[src/rtl/term_pkg.sv]
// Shared constants for the terminal UART transmit path.
// Holds the arbiter state encoding, ASCII control codes and default sizing.
package term_pkg;

   typedef enum logic [2:0] {
      IDLE       = 3'd0,
      ISSUE      = 3'd1,
      WAIT_DONE  = 3'd2,
      GAP_WAIT   = 3'd3,
      LOCK_STALL = 3'd4
   } state_t;

   localparam logic [7:0] ASCII_ESC      = 8'h1B;
   localparam logic [7:0] ASCII_LBRACKET = 8'h5B;
   localparam logic [7:0] ASCII_CR       = 8'h0D;
   localparam logic [7:0] ASCII_LF       = 8'h0A;

   localparam int NREQ_DEFAULT = 3;

endpackage

[src/rtl/uart_tx_arbiter_rr_pick.sv]
// Round-robin picker: first set request searching upward from ptr+1, mod NREQ.
// Ports: req (request vector), ptr (last served), onehot/idx (winner), valid.
module rr_pick
   import term_pkg::*;
#(
   parameter int NREQ = NREQ_DEFAULT,
   parameter int PW   = $clog2(NREQ)
) (
   input  logic [NREQ-1:0] req,
   input  logic [PW-1:0]   ptr,
   output logic [NREQ-1:0] onehot,
   output logic [PW-1:0]   idx,
   output logic            valid
);

   always_comb begin
      onehot = '0;
      idx    = '0;
      valid  = 1'b0;
      for (int i = 1; i <= NREQ; i++) begin
         int j;
         j = int'(ptr) + i;
         if (j >= NREQ) j = j - NREQ;
         if (!valid && req[j]) begin
            valid     = 1'b1;
            onehot[j] = 1'b1;
            idx       = PW'(j);
         end
      end
   end

endmodule

[src/rtl/uart_tx_arbiter.sv]
// Shares one UART transmitter between NREQ byte sources, round-robin,
// with a packet lock so multi-byte sequences are never interleaved.
// Ports: clk, rst (sync, active-low); i_req_byte/i_req_v/i_req_last per
// requester, o_req_ack pulse on consume; o_grant one-hot owner;
// o_byte/o_byte_v to UART; i_tx_active/i_tx_done from UART;
// o_busy (not idle); o_err pulse on timeout abort.
module uart_tx_arbiter
   import term_pkg::*;
#(
   parameter int NREQ    = NREQ_DEFAULT,
   parameter int TIMEOUT = 100000,
   parameter int GAP     = 0
) (
   input  logic              clk,
   input  logic              rst,
   input  logic [NREQ*8-1:0] i_req_byte,
   input  logic [NREQ-1:0]   i_req_v,
   input  logic [NREQ-1:0]   i_req_last,
   output logic [NREQ-1:0]   o_req_ack,
   output logic [NREQ-1:0]   o_grant,
   output logic [7:0]        o_byte,
   output logic              o_byte_v,
   input  logic              i_tx_active,
   input  logic              i_tx_done,
   output logic              o_busy,
   output logic              o_err
);

   localparam int PW = $clog2(NREQ);
   localparam int TW = $clog2(TIMEOUT + 1);
   localparam int GW = (GAP > 0) ? $clog2(GAP + 1) : 1;

   // Abort fires on the edge the timer would reach TIMEOUT.
   localparam logic [TW-1:0] T_LAST  = TW'(TIMEOUT - 1);
   localparam logic [GW-1:0] G_LAST  = GW'((GAP > 0) ? GAP - 1 : 0);
   localparam logic [PW-1:0] PTR_RST = PW'(NREQ - 1);

   state_t          state;
   logic [PW-1:0]   ptr;
   logic [PW-1:0]   own;
   logic            last_q;
   logic [TW-1:0]   timer;
   logic [GW-1:0]   gap_cnt;

   logic [NREQ-1:0] pick_hot;
   logic [PW-1:0]   pick_idx;
   logic            pick_v;

   logic [7:0]      own_byte;
   logic            own_v;
   logic            own_last;

   rr_pick #(
      .NREQ (NREQ),
      .PW   (PW)
   ) u_pick (
      .req    (i_req_v),
      .ptr    (ptr),
      .onehot (pick_hot),
      .idx    (pick_idx),
      .valid  (pick_v)
   );

   assign own_byte = i_req_byte[8*int'(own) +: 8];
   assign own_v    = i_req_v[own];
   assign own_last = i_req_last[own];

   always_ff @(posedge clk) begin
      if (!rst) begin
         state     <= IDLE;
         ptr       <= PTR_RST;
         own       <= '0;
         last_q    <= 1'b0;
         timer     <= '0;
         gap_cnt   <= '0;
         o_req_ack <= '0;
         o_grant   <= '0;
         o_byte    <= '0;
         o_byte_v  <= 1'b0;
         o_busy    <= 1'b0;
         o_err     <= 1'b0;
      end else begin
         o_byte_v  <= 1'b0;
         o_req_ack <= '0;
         o_err     <= 1'b0;
         unique case (state)
            IDLE: begin
               if (pick_v) begin
                  o_grant <= pick_hot;
                  own     <= pick_idx;
                  o_busy  <= 1'b1;
                  state   <= ISSUE;
               end
            end
            ISSUE: begin
               if (!own_v) begin
                  timer <= '0;
                  state <= LOCK_STALL;
               end else if (!i_tx_active) begin
                  o_byte    <= own_byte;
                  o_byte_v  <= 1'b1;
                  o_req_ack <= o_grant;
                  last_q    <= own_last;
                  timer     <= '0;
                  state     <= WAIT_DONE;
               end
            end
            WAIT_DONE: begin
               // A done in the strobe cycle belongs to the previous byte.
               if (i_tx_done && !o_byte_v) begin
                  if (GAP > 0) begin
                     gap_cnt <= '0;
                     state   <= GAP_WAIT;
                  end else if (last_q) begin
                     ptr     <= own;
                     o_grant <= '0;
                     o_busy  <= 1'b0;
                     state   <= IDLE;
                  end else begin
                     state <= ISSUE;
                  end
               end else if (timer == T_LAST) begin
                  o_err   <= 1'b1;
                  ptr     <= own;
                  o_grant <= '0;
                  o_busy  <= 1'b0;
                  state   <= IDLE;
               end else begin
                  timer <= timer + TW'(1);
               end
            end
            GAP_WAIT: begin
               if (gap_cnt == G_LAST) begin
                  if (last_q) begin
                     ptr     <= own;
                     o_grant <= '0;
                     o_busy  <= 1'b0;
                     state   <= IDLE;
                  end else begin
                     state <= ISSUE;
                  end
               end else begin
                  gap_cnt <= gap_cnt + GW'(1);
               end
            end
            LOCK_STALL: begin
               // Grant is held so nobody can interleave into the packet.
               if (own_v) begin
                  state <= ISSUE;
               end else if (timer == T_LAST) begin
                  o_err   <= 1'b1;
                  ptr     <= own;
                  o_grant <= '0;
                  o_busy  <= 1'b0;
                  state   <= IDLE;
               end else begin
                  timer <= timer + TW'(1);
               end
            end
            default: begin
               o_grant <= '0;
               o_busy  <= 1'b0;
               state   <= IDLE;
            end
         endcase
      end
   end

endmodule

[config.mk]
export PLATFORM = asap7
export DESIGN_NAME = uart_tx_arbiter
export DESIGN_NICKNAME = d
export VERILOG_FILES = /design/src/rtl/term_pkg.sv /design/src/rtl/uart_tx_arbiter_rr_pick.sv /design/src/rtl/uart_tx_arbiter.sv
export SDC_FILE = /design/constraint.sdc
export NUM_CORES = 1
export LEC_CHECK = 0
export BUFFER_PORTS_ARGS = -buffer_cell BUFx2_ASAP7_75t_R
export CELL_PAD_IN_SITES_DETAIL_PLACEMENT = 1
export CELL_PAD_IN_SITES_GLOBAL_PLACEMENT = 1
export CORE_MARGIN = 2.5
export CORE_UTILIZATION = 30
export CORNER = BC
export CTS_CLUSTER_DIAMETER = 8
export CTS_CLUSTER_SIZE = 40
export DETAILED_ROUTE_END_ITERATION = 7
export PLACE_DENSITY_LB_ADDON = 0.2
export SLEW_MARGIN = 10
export SYNTH_ARGS = -nofsm -noshare
export SYNTH_HDL_FRONTEND = slang
export SYNTH_SLANG_ARGS = --single-unit
[constraint.sdc]
# times in ps, capacitances in fF
create_clock -name clk -period 210 [get_ports clk]
set_input_delay 10.5 -clock clk [delete_from_list [all_inputs] [get_ports clk]]
set_output_delay 10.5 -clock clk [all_outputs]
set_load 1 [all_outputs]
== Yosys cells after proc, flatten, opt, wreduce, memory -nomap -nowiden ==
Cells that the tools add are included.
Word-level totals
  register bits: 43
  bits of input ports: 34
Operators by class
  add/sub/neg operators: 8
  order comparisons: 10
  eq/ne operators: 10
  shift operators: 1
  multiplexer cells: 72
  bitwise logic cells: 6
  reduce and logical (&&, ||, !) cells: 20
Operators with widths (count)
  greater-or-equal comparator 32 x 1 -> 1 bit (second input constant): 3
  greater-or-equal comparator 32 x 3 -> 1 bit (second input constant): 3
  less-than comparator 32 x 4 -> 1 bit (second input constant): 3
  two-way mux 32 bit: 3
  subtractor 32 x 3 -> 32 bit (second input constant): 3
  two-way mux 17 bit: 5
  one-hot mux 17 bit (3 select lines): 1
  two-way mux 3 bit: 16
  one-hot mux 3 bit (5 select lines): 2
  two-way mux 1 bit: 26
  indexed part select 24 x 6 -> 8 bit: 1
  adder 17 x 1 -> 17 bit (second input constant): 1
  == test 17 bit (second input constant): 1
  two-way mux 2 bit: 8
  AND reduction 3 bit: 4
  binary-select mux 1 bit (select 2 bit): 5
  != test 2 bit (second input constant): 4
  AND reduction 4 bit: 2
  adder 2 x 2 -> 3 bit (second input constant): 2
  demux 1 bit (select 2 bit): 3
  == test 3 x 2 -> 1 bit (second input constant): 2
  logical AND 1 bit: 6
  OR 3 bit: 2
  one-hot mux 2 bit (3 select lines): 1
  14 further kinds: 20

== Logic depth before layout (Yosys ltp) ==
Gate-level depths: netlist of the first run.
  depth in word-level cells: 15
  gate-level depth with buffers: 8
  gate-level depth less buffers: 6

== Hierarchy ==
Synthesis of the first run repeated with hierarchy kept, for this count alone.
Unflattened totals
  cells, all modules: 310
  area total of the unflattened synthesis: 36.173 µm²
By module, submodules not included
  uart_tx_arbiter: times used 1, cells an instance 295, area each 34.788 µm²
  rr_pick: times used 1, cells an instance 15, area each 1.385 µm²

== Worst setup path after synthesis of the first run ==
OpenSTA, ideal clock, no wires.
  kind: register to register
  start: reg timer[6]
  end: reg timer[13]
  library setup time: 15.1 ps
  data arrival time: 198.2 ps
  data required time: 194.9 ps
  path slack: -3.2 ps
  cell stages (with the launch flop): 8
  buffers on the path: 1
  path through: DFFHQNx1 AND2x4 AND5x1 AO32x2 AND2x4 BUFx12f OA31x2 OA21x2
Between the ends
  longest elaborated chain between the ends: 4
  elaborated cells between the ends (all ways): 6
RTL lines
  start, declared: line uart_tx_arbiter.sv:42  | logic [TW-1:0] timer;
  start signal, assigned: line uart_tx_arbiter.sv:129  | timer <= timer + TW'(1);
  start signal, assigned: line uart_tx_arbiter.sv:157  | timer <= timer + TW'(1);
  adder 17 x 1 -> 17 bit or == test 17 bit (tied branches)
  two-way mux 17 bit *: line uart_tx_arbiter.sv:122, uart_tx_arbiter.sv:150
  two-way mux 17 bit, on equally long branches: line uart_tx_arbiter.sv:148, uart_tx_arbiter.sv:110
  one-hot mux 17 bit (3 select lines) *: line uart_tx_arbiter.sv:86  | unique case (state)
Mark *: on every way between the ends. The rest lies on a longest branch, timed or not. The select of a mux whose other input is x is not followed.
A chain may end at the register's enable or synchronous reset.

== Final worst setup path of the first run ==
  start: reg timer[10]
  end: reg timer[16]
The elaborated chain is that of the path after synthesis.

==> run summary, run 1 <==
Status: finished clean
CP max-delay cell: DFFHQNx2_ASAP7_75t_R
Top FF cell, synth: DFFHQNx1_ASAP7_75t_R
Crit Path Max Fanout: 4
CTS tree: done
Yosys warning total: 1
Total via count after detailed routing: 3204
Critical Path RT: 246 ps
Setup violations, final: 0
Fraction of registers with async set/reset: 0%
Effective utilization at floorplan: 30.9%
Area fraction of the dominant cell type after synthesis: 31.9%
Number of antenna diodes: 0
Library cells used by synthesis: 40
Cell Count Post-Placement: 465
H-tree levels: 2
Maximum number of pins on one net before global-route repair: 35
Post-synth net total: 349
Signed area change from the synthesized netlist to the final layout: 24.5%
Synth Instances: 315
First-pass GRT wire length: 1570 um
Number of I/O port buffers: 50
RSZ-0062 raised after global routing: no
Reported max-cap violation count: 0
Fraction of layout instances using a drive strength above 1: 46.7%
Final Hold Vio Count: 0
Slew at the pin with the worst max-slew slack: 81.1 ps
Global routing M4 resource utilization: 1.43%
Die area: 266 um^2
Number of DRC markers after the initial detailed-route iteration: 80
Ratio of total power to cell area: 16200 nW/um^2
I/O pin count: 51
DR vias/cell: 6.68
Worst ir drop on vdd: 5.21 mV
M2 routing resource usage after global routing: 10.8%
Cell type with the largest total area after synthesis: DFFHQNx1_ASAP7_75t_R
Leak Pwr: 0.0326 uW
Wirelength, routed: 1040 um
Clock Pin Slew Worst Setup and Hold Paths: 20 ps
Post-layout instance count excluding filler cells: 480
CTS Root Buffer Type: BUFx4_ASAP7_75t_R
TritonCTS buffer count: 5
Synth Area per Inst: 0.122 um^2
Antenna Nets Post-Route: 0
Average wire per standard cell: 2.16 um
Max Buffers Root-to-Sink: 2
Sequential area share after synthesis: 31.9%
Estimated wirelength of the detail-placed design: 811 um
Kind of path behind the tightest hold check: in -> reg
Placer Congestion: 0.557
Global route overflow: 0
Final total negative setup slack: 0 ps
Layout Nets: 431
GR Layer Usage M3: 8.24%
Worst clock skew: 3.24 ps
Cell row count: 41
Synth Cell Area: 38.4 um^2
Synth area leaders: DFFHQNx1_ASAP7_75t_R (32%), OA211x2_ASAP7_75t_R (6.7%), AND2x2_ASAP7_75t_R (5.7%)
Final cycle utilization of the critical path: 97.2%
Busiest metal layer after global routing: M2
Crit Path Category: reg -> reg
Register bit count reported by yosys: 42
Global routing usage summed across all routing layers: 4.65%
Commonest non-fill, non-tap cell in the layout: BUFx2_ASAP7_75t_R
Final Power: 773 uW
Latest clock arrival within the worst-skew pair: 44 ps
Worst setup EP type: flop
Width of the chip: 16.3 um
Vias in the first global route: 3091
Post-route DRC: 0
Crit path launch type: flop
Core Box Area: 124 um^2
Initial DRT Pass Iterations: 4
Fmax: 4900 MHz
Final Slew Violations: 0
Number of sinks driven by the clock tree: 42
Time the worst path needs with I/O delays and setup: 204 ps
Largest incremental delay on the critical path: 49 ps
Cells traversed along the worst timing path: BUFx3, OR2x2, OR5x1, OR4x1, AO21x1, OAI21x1, AND3x1
Worst EP arrival: 240 ps
Vertical die dimension: 16.3 um
Most used cells in the layout excluding fill and tap cells: BUFx2_ASAP7_75t_R (52), INVx1_ASAP7_75t_R (45), DFFHQNx1_ASAP7_75t_R (38), BUFx3_ASAP7_75t_R (35), AND2x2_ASAP7_75t_R (25)
Worst slew slack as a fraction of its limit: 74.6%
critical path, delay by kind of cell, from the launching register on:
kind                   cells  cell delay (ps)
AO/OA/AOI/OAI              2               29
buffers and inverters      1               18
AND/OR/NAND/NOR            4              100
flip-flops                 1               49
power breakdown:
part           total, uW  leakage (uW)  switching (uW)  internal [uW]
clock network        231      0.000886             108            124
registers            327       0.00703            8.22            318
logic                215        0.0247             107            108
flip-flops by register name, summed over array words and instances, names as in the netlist:
name       cells
last_q         1
o_busy         1
o_byte         8
o_byte_v       1
o_err          1
o_grant        3
o_req_ack      3
own            2
ptr            2
state          3
timer         17
cell type report:
type / instances / area (um^2)
Sequential cell: 42 / 12.3
Fill cell: 797 / 76.6
Multi-Input combinational cell: 209 / 22.4
Clock buffer: 7 / 0.977
Timing Repair Buffer: 91 / 7.44
Inverter: 48 / 2.19
Clock inverter: 1 / 0.0729
Tap cell: 82 / 2.39
synth_stat cells, types with 2 or more instances:
cell,instances
INVx1_ASAP7_75t_R,45
DFFHQNx1_ASAP7_75t_R,42
AND2x2_ASAP7_75t_R,25
OA211x2_ASAP7_75t_R,22
AO21x1_ASAP7_75t_R,21
AND3x1_ASAP7_75t_R,20
AO221x1_ASAP7_75t_R,15
OA21x2_ASAP7_75t_R,15
AND4x1_ASAP7_75t_R,13
BUFx2_ASAP7_75t_R,12
OR3x1_ASAP7_75t_R,11
NAND2x1_ASAP7_75t_R,9
AND5x1_ASAP7_75t_R,6
NOR2x1_ASAP7_75t_R,6
AO32x1_ASAP7_75t_R,5
OAI21x1_ASAP7_75t_R,5
OR2x2_ASAP7_75t_R,4
OR4x1_ASAP7_75t_R,4
AO221x2_ASAP7_75t_R,3
AO22x1_ASAP7_75t_R,3
BUFx6f_ASAP7_75t_R,3
OR5x1_ASAP7_75t_R,3
AND2x4_ASAP7_75t_R,2
AOI21x1_ASAP7_75t_R,2
AOI22x1_ASAP7_75t_R,2
NAND3x1_ASAP7_75t_R,2
NOR3x1_ASAP7_75t_R,2
path summary, 6_finish.rpt:
path,cells after the start,start,slack (ps),endpoint
setup / recovery,7,timer[10]$_SDFFE_PN0P_,6,timer[16]$_SDFFE_PN0P_
hold / removal,4,i_req_v[0],4,o_grant[0]$_SDFFE_PN0P_
setup reg to reg,7,timer[10]$_SDFFE_PN0P_,6,timer[16]$_SDFFE_PN0P_
hold reg to reg,2,o_grant[1]$_SDFFE_PN0P_,42,o_req_ack[1]$_SDFF_PP0_
timing repair:
action,CTS,global route
gates resized for setup,0,4
hold buffers,2,0
setup buffers,0,5
hold endpoints to repair,4,0
endpoints found under the setup margin,0,6
layer usage:
layer | wire length, um | vias up
M4 | 66 | 37
M2 | 465 | 1730
M6 | 0 | 0
M3 | 442 | 118
M5 | 61 | 0
M7 | 0 | -
M1 | - | 1319
cells by family after synthesis:
family,synth area share (%)
compound gates,30.0
xor+xnor,0.418
flops,31.9
buf+inv,9.81
simple gates,27.8
per-stage QoR:
step	hold WS [ps]	area [um^2]	worst slack, ps	util [%]
floorplan	24.7	38.4	0.598	-
global placement	42.9	46.0	1.31	37.0
detailed placement	42.5	46.0	1.44	37.0
CTS	1.59	47.2	1.56	38.0
global route	0.829	47.7	0.721	38.4
finish	3.61	47.7	5.86	38.4
No activity file was read; power rests on OpenSTA's default activity.
==> run 2: changes to the inputs <==
CORE_MARGIN = 1.5   (was 2.5)
HOLD_SLACK_MARGIN = 3.0   (was not set)
SYNTH_HIERARCHICAL = 1   (was not set)
SYNTH_MINIMUM_KEEP_SIZE = 0   (was not set)
==> run 2 against run 1 <==
- global-route usage up 0.84 points
- largest power group unchanged
- non-clock buffer count is 8 higher
- die area decreased by 27%
- register-to-register slack worse by 14 ps
- sequential cell count is the same
- setup slack lost 14 ps
- cell count fell by 1.0%
- combinational power is 53% higher
- final area is 2.3% lower
- critical endpoint is now timer[2]$_SDFFE_PN0P_
- utilization grew 0.99 points
- the run now ends with setup timing unresolved
==> run summary, run 2 <==
Status: finished with violations
Violations in the final reports: setup timing
Signed area change from the synthesized netlist to the final layout: 28.9%
Kind of path behind the tightest hold check: in -> reg
Global routing usage summed across all routing layers: 5.49%
Synth Cell Area: 36.2 um^2
Leak Pwr: 0.0320 uW
Clock Pin Slew Worst Setup and Hold Paths: 21 ps
Cells traversed along the worst timing path: BUFx3, OR4x1, NOR2x1, AND4x2, AO22x2, BUFx6f, OA211x2, AO221x1
Crit Path Category: reg -> reg
Final cycle utilization of the critical path: 104%
Registers with the most flip-flops: timer: 17 flops, o_byte: 8 flops
Largest incremental delay on the critical path: 41 ps
Synth Instances: 310
Depth of the worst hold-timing path: 3
Critical Path RT: 247 ps
Layout Nets: 428
Worst clock skew: 3.27 ps
Number of antenna diodes: 0
Startpoint of the worst hold path: i_req_byte[22]
Setup violations, final: 11
Slew at the pin with the worst max-slew slack: 97.2 ps
Width of the chip: 14.0 um
Fraction of registers with async set/reset: 0%
Initial DRT Pass Iterations: 3
Crit path launch type: flop
Commonest non-fill, non-tap cell in the layout: BUFx2_ASAP7_75t_R
Number of sinks driven by the clock tree: 42
End point of the worst hold path: o_byte[6]$_SDFFE_PN0P_
Post-route DRC: 0
End-of-flow core utilization: 39.4%
H-tree levels: 2
Total via count after detailed routing: 3149
CTS Root Buffer Type: BUFx4_ASAP7_75t_R
Wirelength, routed: 901 um
CP max-delay cell: DFFHQNx1_ASAP7_75t_R
Synth Area per Inst: 0.117 um^2
NetSw: 292 uW
Ratio of total power to cell area: 19700 nW/um^2
Maximum number of pins on one net before global-route repair: 40
Time the worst path needs with I/O delays and setup: 218 ps
Vertical die dimension: 14.0 um
Slack of the worst reg-to-reg path: -8 ps
Worst EP arrival: 255 ps
Worst r2r path cells: 8
Cell types with the highest counts after synthesis: INVx1_ASAP7_75t_R (52), DFFHQNx1_ASAP7_75t_R (42), AO21x1_ASAP7_75t_R (24)
Buffers & Inverters on Critical Path: 2
Max FFs per register: 17
Reported max-cap violation count: 0
Latest clock arrival within the worst-skew pair: 45 ps
Cell row count: 40
Worst ir drop on vdd: 7.03 mV
Antenna Nets Post-Route: 0
Worst setup EP type: flop
Final Slew Violations: 0
TritonCTS buffer count: 5
Delay-heaviest family, CP: simple AND/OR/NAND/NOR gates
Top FF cell, synth: DFFHQNx1_ASAP7_75t_R
Relative contribution of sequential cells to total power: 36.9%
P_int: 628 uW
Number of DRC markers after the initial detailed-route iteration: 87
Filler cell count in the final layout: 781
Placer Congestion: 0.507
Sequential area share after synthesis: 33.9%
Die area: 195 um^2
Most instantiated library cell after synthesis: INVx1_ASAP7_75t_R
Global route overflow: 0
Synth area leaders: DFFHQNx1_ASAP7_75t_R (34%), INVx1_ASAP7_75t_R (6.3%), AO21x1_ASAP7_75t_R (5.8%)
Part of the power in the clock network: 27.3%
Final Hold Vio Count: 0
Worst slew slack as a fraction of its limit: 69.6%
Cell type with the largest total area after synthesis: DFFHQNx1_ASAP7_75t_R
Vias in the first global route: 3077
RSZ-0062 raised after global routing: yes
CTS tree: done
Worst r2r src: timer[1]$_SDFFE_PN0P_
Fmax: 4580 MHz
Combinational fraction of design power: 35.8%
Post-synth net total: 344
First-pass GRT wire length: 1420 um
Number of I/O port buffers: 50
Register with the most flip-flops: timer
Max Buffers Root-to-Sink: 2
Switching share of power: 31.7%
Fraction of layout instances using a drive strength above 1: 42.8%
Core Box Area: 118 um^2
Area fraction of the dominant cell type after synthesis: 33.9%
Library cells used by synthesis: 28
Crit Path Max Fanout: 8
Yosys warning total: 33
Final WS setup: -8.44 ps
Average wire per standard cell: 1.90 um
Effective utilization at floorplan: 30.6%
R2R Path End: timer[2]$_SDFFE_PN0P_
DR vias/cell: 6.63
Most used cells in the layout excluding fill and tap cells: BUFx2_ASAP7_75t_R (55), INVx1_ASAP7_75t_R (51), DFFHQNx1_ASAP7_75t_R (41), BUFx3_ASAP7_75t_R (35), AO21x1_ASAP7_75t_R (23)
Register bit count reported by yosys: 42
I/O pin count: 51
Final total negative setup slack: -31.9 ps
Estimated wirelength of the detail-placed design: 698 um
-- run 2: cell count changes after synthesis, sizes merged, moves of 5 or more --
| cell | before | now |
|---|---|---|
| INV | 48 | 55 |
| AO32 | 6 | 15 |
| OR3 | 12 | 21 |
| BUF | 16 | 22 |
| AO221 | 18 | 11 |
| AND2 | 27 | 22 |
| OA211 | 22 | 17 |
-- run 2: worst max path at each step --
stage                                      from                      to  cells after the start
after floorplan           timer[0]$_SDFFE_PN0P_  timer[15]$_SDFFE_PN0P_                      6
after global placement    timer[4]$_SDFFE_PN0P_  timer[15]$_SDFFE_PN0P_                      6
after detailed placement  timer[0]$_SDFFE_PN0P_  timer[15]$_SDFFE_PN0P_                      6
after CTS                 timer[3]$_SDFFE_PN0P_  timer[15]$_SDFFE_PN0P_                      6
after global routing      timer[1]$_SDFFE_PN0P_   timer[2]$_SDFFE_PN0P_                      8
final                     timer[1]$_SDFFE_PN0P_   timer[2]$_SDFFE_PN0P_                      8
-- run 2: logic make-up (layout without fill, tap and decap cells) --
| family | Yosys count | in the layout | share of synthesized area, % |
|---|---|---|---|
| AO/OA/AOI/OAI | 92 | 92 | 29.4 |
| XOR/XNOR | 1 | 1 | 0.443 |
| buffers and inverters | 77 | 162 | 11.3 |
| flip-flops | 42 | 42 | 33.9 |
| AND/OR/NAND/NOR | 98 | 98 | 25.0 |
-- run 2: metal layers --
layer	wire (um)	vias up	global-route usage (%)
M7	0	-	0
M6	0	0	0
M5	45	0	1.81
M4	47	48	1.72
M3	416	124	10.8
M2	391	1694	12.4
M1	-	1283	-
-- run 2: repair_timing --
| action | in CTS | in global routing |
|---|---|---|
| resized for setup | 3 | 8 |
| pin swaps | 8 | 12 |
| setup buffers | 2 | 2 |
| endpoints found under the setup margin | 13 | 16 |
| hold buffers | 4 | 1 |
| gates cloned | 0 | 1 |
| endpoints found under the hold margin | 4 | 1 |
-- run 2: power by group through the flow --
stage | clock network, uW | logic, uW | registers [uW]
final | 251 | 330 | 339
after global routing | 264 | 347 | 340
after detailed placement | 0 | 322 | 352
after CTS | 255 | 327 | 339
after global placement | 0 | 321 | 351
after floorplan | 0 | 241 | 349
-- run 2: worst reg2reg max path, stage by stage, from the launching register on --
cell and delay [ps]:
DFFHQNx1_ASAP7_75t_R 41, BUFx3_ASAP7_75t_R 17, OR4x1_ASAP7_75t_R 33, NOR2x1_ASAP7_75t_R 12, AND4x2_ASAP7_75t_R 29, AO22x2_ASAP7_75t_R 25, BUFx6f_ASAP7_75t_R 18, OA211x2_ASAP7_75t_R 22
AO221x1_ASAP7_75t_R 15
-- run 2: area by class of cell --
type	instances	area [um^2]	area share, %
clock inverter	2	0.219	0.469
tap	80	2.33	5.00
clock buffer	6	0.948	2.03
inverter	55	2.48	5.31
multi-input combinational	191	20.0	42.9
sequential	42	12.3	26.3
timing repair buffer	99	8.38	18.0
-- run 2: per-stage QoR --
stage	worst slack (ps)	power, uW	cell area, um^2	hold slack (ps)	instances
after floorplan	-30.1	590	36.3	24.8	310
after global placement	-12.8	673	44.5	42.5	458
after detailed placement	-14.9	674	44.5	42.8	458
after CTS	-8.60	921	46.2	3.24	471
after global routing	-12.0	951	46.6	3.07	475
final	-8.44	920	46.6	3.91	475
==> run 3: changes to the inputs <==
CORE_ASPECT_RATIO = 1.4   (was not set)
CTS_BUF_LIST = BUFx4_ASAP7_75t_R BUFx8_ASAP7_75t_R   (was not set)
==> run 3 against run 2 <==
- utilization grew 1.0 points
- largest cell class unchanged
- critical endpoint is now timer[15]$_SDFFE_PN0P_
- register-to-register slack improved by 2 ps
- critical path depth shrank 2
- the flow still finishes with violations (setup timing)
- sequential cell count did not move
- non-clock buffer count rose by 11
==> run summary, run 3 (same netlist as run 2, synthesis figures left out) <==
Average wire per standard cell: 1.83 um
Buffers & Inverters on Critical Path: 0
Delay-heaviest family, CP: simple AND/OR/NAND/NOR gates
CP dominant cell by count: OR5x1_ASAP7_75t_R
Cell row count: 47
CTS tree: done
Vias in the first global route: 3128
Final WS setup: -6.37 ps
Max FFs per register: 17
Maximum number of pins on one net before global-route repair: 36
Number of I/O port buffers: 50
Worst clock skew: 3.71 ps
Reported max-cap violation count: 0
Antenna Nets Post-Route: 0
TritonCTS buffer count: 5
Worst setup EP type: flop
Crit Path Max Fanout: 5
Effective utilization at floorplan: 30.9%
Registers with the most flip-flops: timer: 17 flops, o_byte: 8 flops
Number of antenna diodes: 0
Cells traversed along the worst timing path: OR5x1, OR5x1, OR4x1, OA21x2, OR3x1, OA211x2
Busiest metal layer after global routing: M3
Post-route DRC: 0
Fmax: 4620 MHz
Number of DRC markers after the initial detailed-route iteration: 98
Final cycle utilization of the critical path: 103%
Layout Nets: 439
Time the worst path needs with I/O delays and setup: 216 ps
CTS Root Buffer Type: BUFx4_ASAP7_75t_R
Violations in the final reports: setup timing
Crit path launch type: flop
GR Layer Usage M3: 13.0%
Largest incremental delay on the critical path: 44 ps
Wirelength, routed: 917 um
M2 routing resource usage after global routing: 10.7%
Setup violations, final: 2
Latest clock arrival within the worst-skew pair: 45 ps
Status: finished with violations
Core Box Area: 117 um^2
RSZ-0062 raised after global routing: yes
Final Slew Violations: 0
Placer Congestion: 0.516
I/O pin count: 51
Worst ir drop on vdd: 3.58 mV
Global routing M4 resource utilization: 2.17%
Ratio of total power to cell area: 18200 nW/um^2
Global routing usage summed across all routing layers: 5.77%
Commonest non-fill, non-tap cell in the layout: BUFx2_ASAP7_75t_R
Total via count after detailed routing: 3124
Kind of path behind the tightest hold check: in -> reg
Register with the most flip-flops: timer
DR vias/cell: 6.25
Summed area of non-filler cells in the final layout: 47.4 um^2
H-tree levels: 2
Global route overflow: 0
Worst EP arrival: 261 ps
Leak Pwr: 0.0321 uW
Clock Pin Slew Worst Setup and Hold Paths: 20 ps
Crit Path Category: reg -> reg
Fraction of layout instances using a drive strength above 1: 44.1%
Final Hold Vio Count: 0
Critical Path RT: 255 ps
Initial DRT Pass Iterations: 2
Placed cell areas: 44.4 um^2
Number of sinks driven by the clock tree: 42
Vertical die dimension: 16.0 um
Max Buffers Root-to-Sink: 2
CP max-delay cell: OR5x1_ASAP7_75t_R
First-pass GRT wire length: 1480 um
Die area: 196 um^2
Final Power: 861 uW
Signed area change from the synthesized netlist to the final layout: 31.0%
Width of the chip: 12.3 um
Most used cells in the layout excluding fill and tap cells: BUFx2_ASAP7_75t_R (63), INVx1_ASAP7_75t_R (52), BUFx3_ASAP7_75t_R (41), DFFHQNx1_ASAP7_75t_R (41), AO21x1_ASAP7_75t_R (24)
Slew at the pin with the worst max-slew slack: 87.9 ps
Estimated wirelength of the detail-placed design: 685 um
Worst slew slack as a fraction of its limit: 72.5%
==> run 3: changes by cell type in the layout (fill, tap and decap cells not counted), sizes merged <==
cell,change
BUF,+11
==> run 3: worst register-to-register path: stages (launching register included) <==
cell	delay, ps
DFFHQNx1_ASAP7_75t_R	40
OR5x1_ASAP7_75t_R	44
OR5x1_ASAP7_75t_R	41
OR4x1_ASAP7_75t_R	29
OA21x2_ASAP7_75t_R	18
OR3x1_ASAP7_75t_R	20
OA211x2_ASAP7_75t_R	26
==> run 3: power breakdown <==
part | switching, uW | internal (uW) | leakage, uW | total (uW)
registers | 9.27 | 328 | 0.00690 | 338
logic | 164 | 176 | 0.0246 | 340
clock network | 110 | 74.1 | 0.000571 | 184
==> run 3: metrics by stage <==
step	utilization [%]	cells	hold slack [ps]	setup TNS [ps]	worst slack (ps)
global placement	37.9	469	41.6	-148	-16.6
global route	40.4	500	3.77	-49.7	-13.2
floorplan	-	310	24.8	-161	-30.1
CTS	39.8	493	3.47	-13.5	-8.12
finish	40.4	500	4.61	-6.84	-6.37
detailed placement	37.9	469	42.2	-145	-18.8
==> run 3: path summary, 6_finish.rpt <==
check                          start                       to  slack (ps)  cells past startpoint
max            timer[4]$_SDFFE_PN0P_   timer[15]$_SDFFE_PN0P_          -6                      6
min                    i_req_last[2]      last_q$_SDFFE_PN0P_           5                      3
max reg2reg    timer[4]$_SDFFE_PN0P_   timer[15]$_SDFFE_PN0P_          -6                      6
min reg2reg  o_grant[1]$_SDFFE_PN0P_  o_req_ack[1]$_SDFF_PP0_          42                      2
==> run 3: metal layers <==
metal  vias to the layer above  wire length, um  share of wire [%]
M1                        1305                -                  -
M5                           0               36                3.9
M4                          33               51                5.6
M3                         112              497                 54
M2                        1674              331                 36
M6                           0                0                  0
M7                           -                0                  0
==> run 3: area by class of cell <==
cell class,instances,area (um^2)
fillers,783,69.8
multi-input cells,191,20.1
flip-flops and latches,42,12.3
repair buffers,110,9.05
well taps,94,2.74
inverters,55,2.46
clock buffers,6,0.612
clock inverters,2,0.160
==> run 3: repair_timing <==
action	4_1_cts	5_1_grt
resized for setup	6	6
pin swaps	6	15
gates cloned	1	2
endpoints found under the setup margin	16	11
setup buffers	4	4
hold endpoints to repair	11	1
hold buffers	11	1
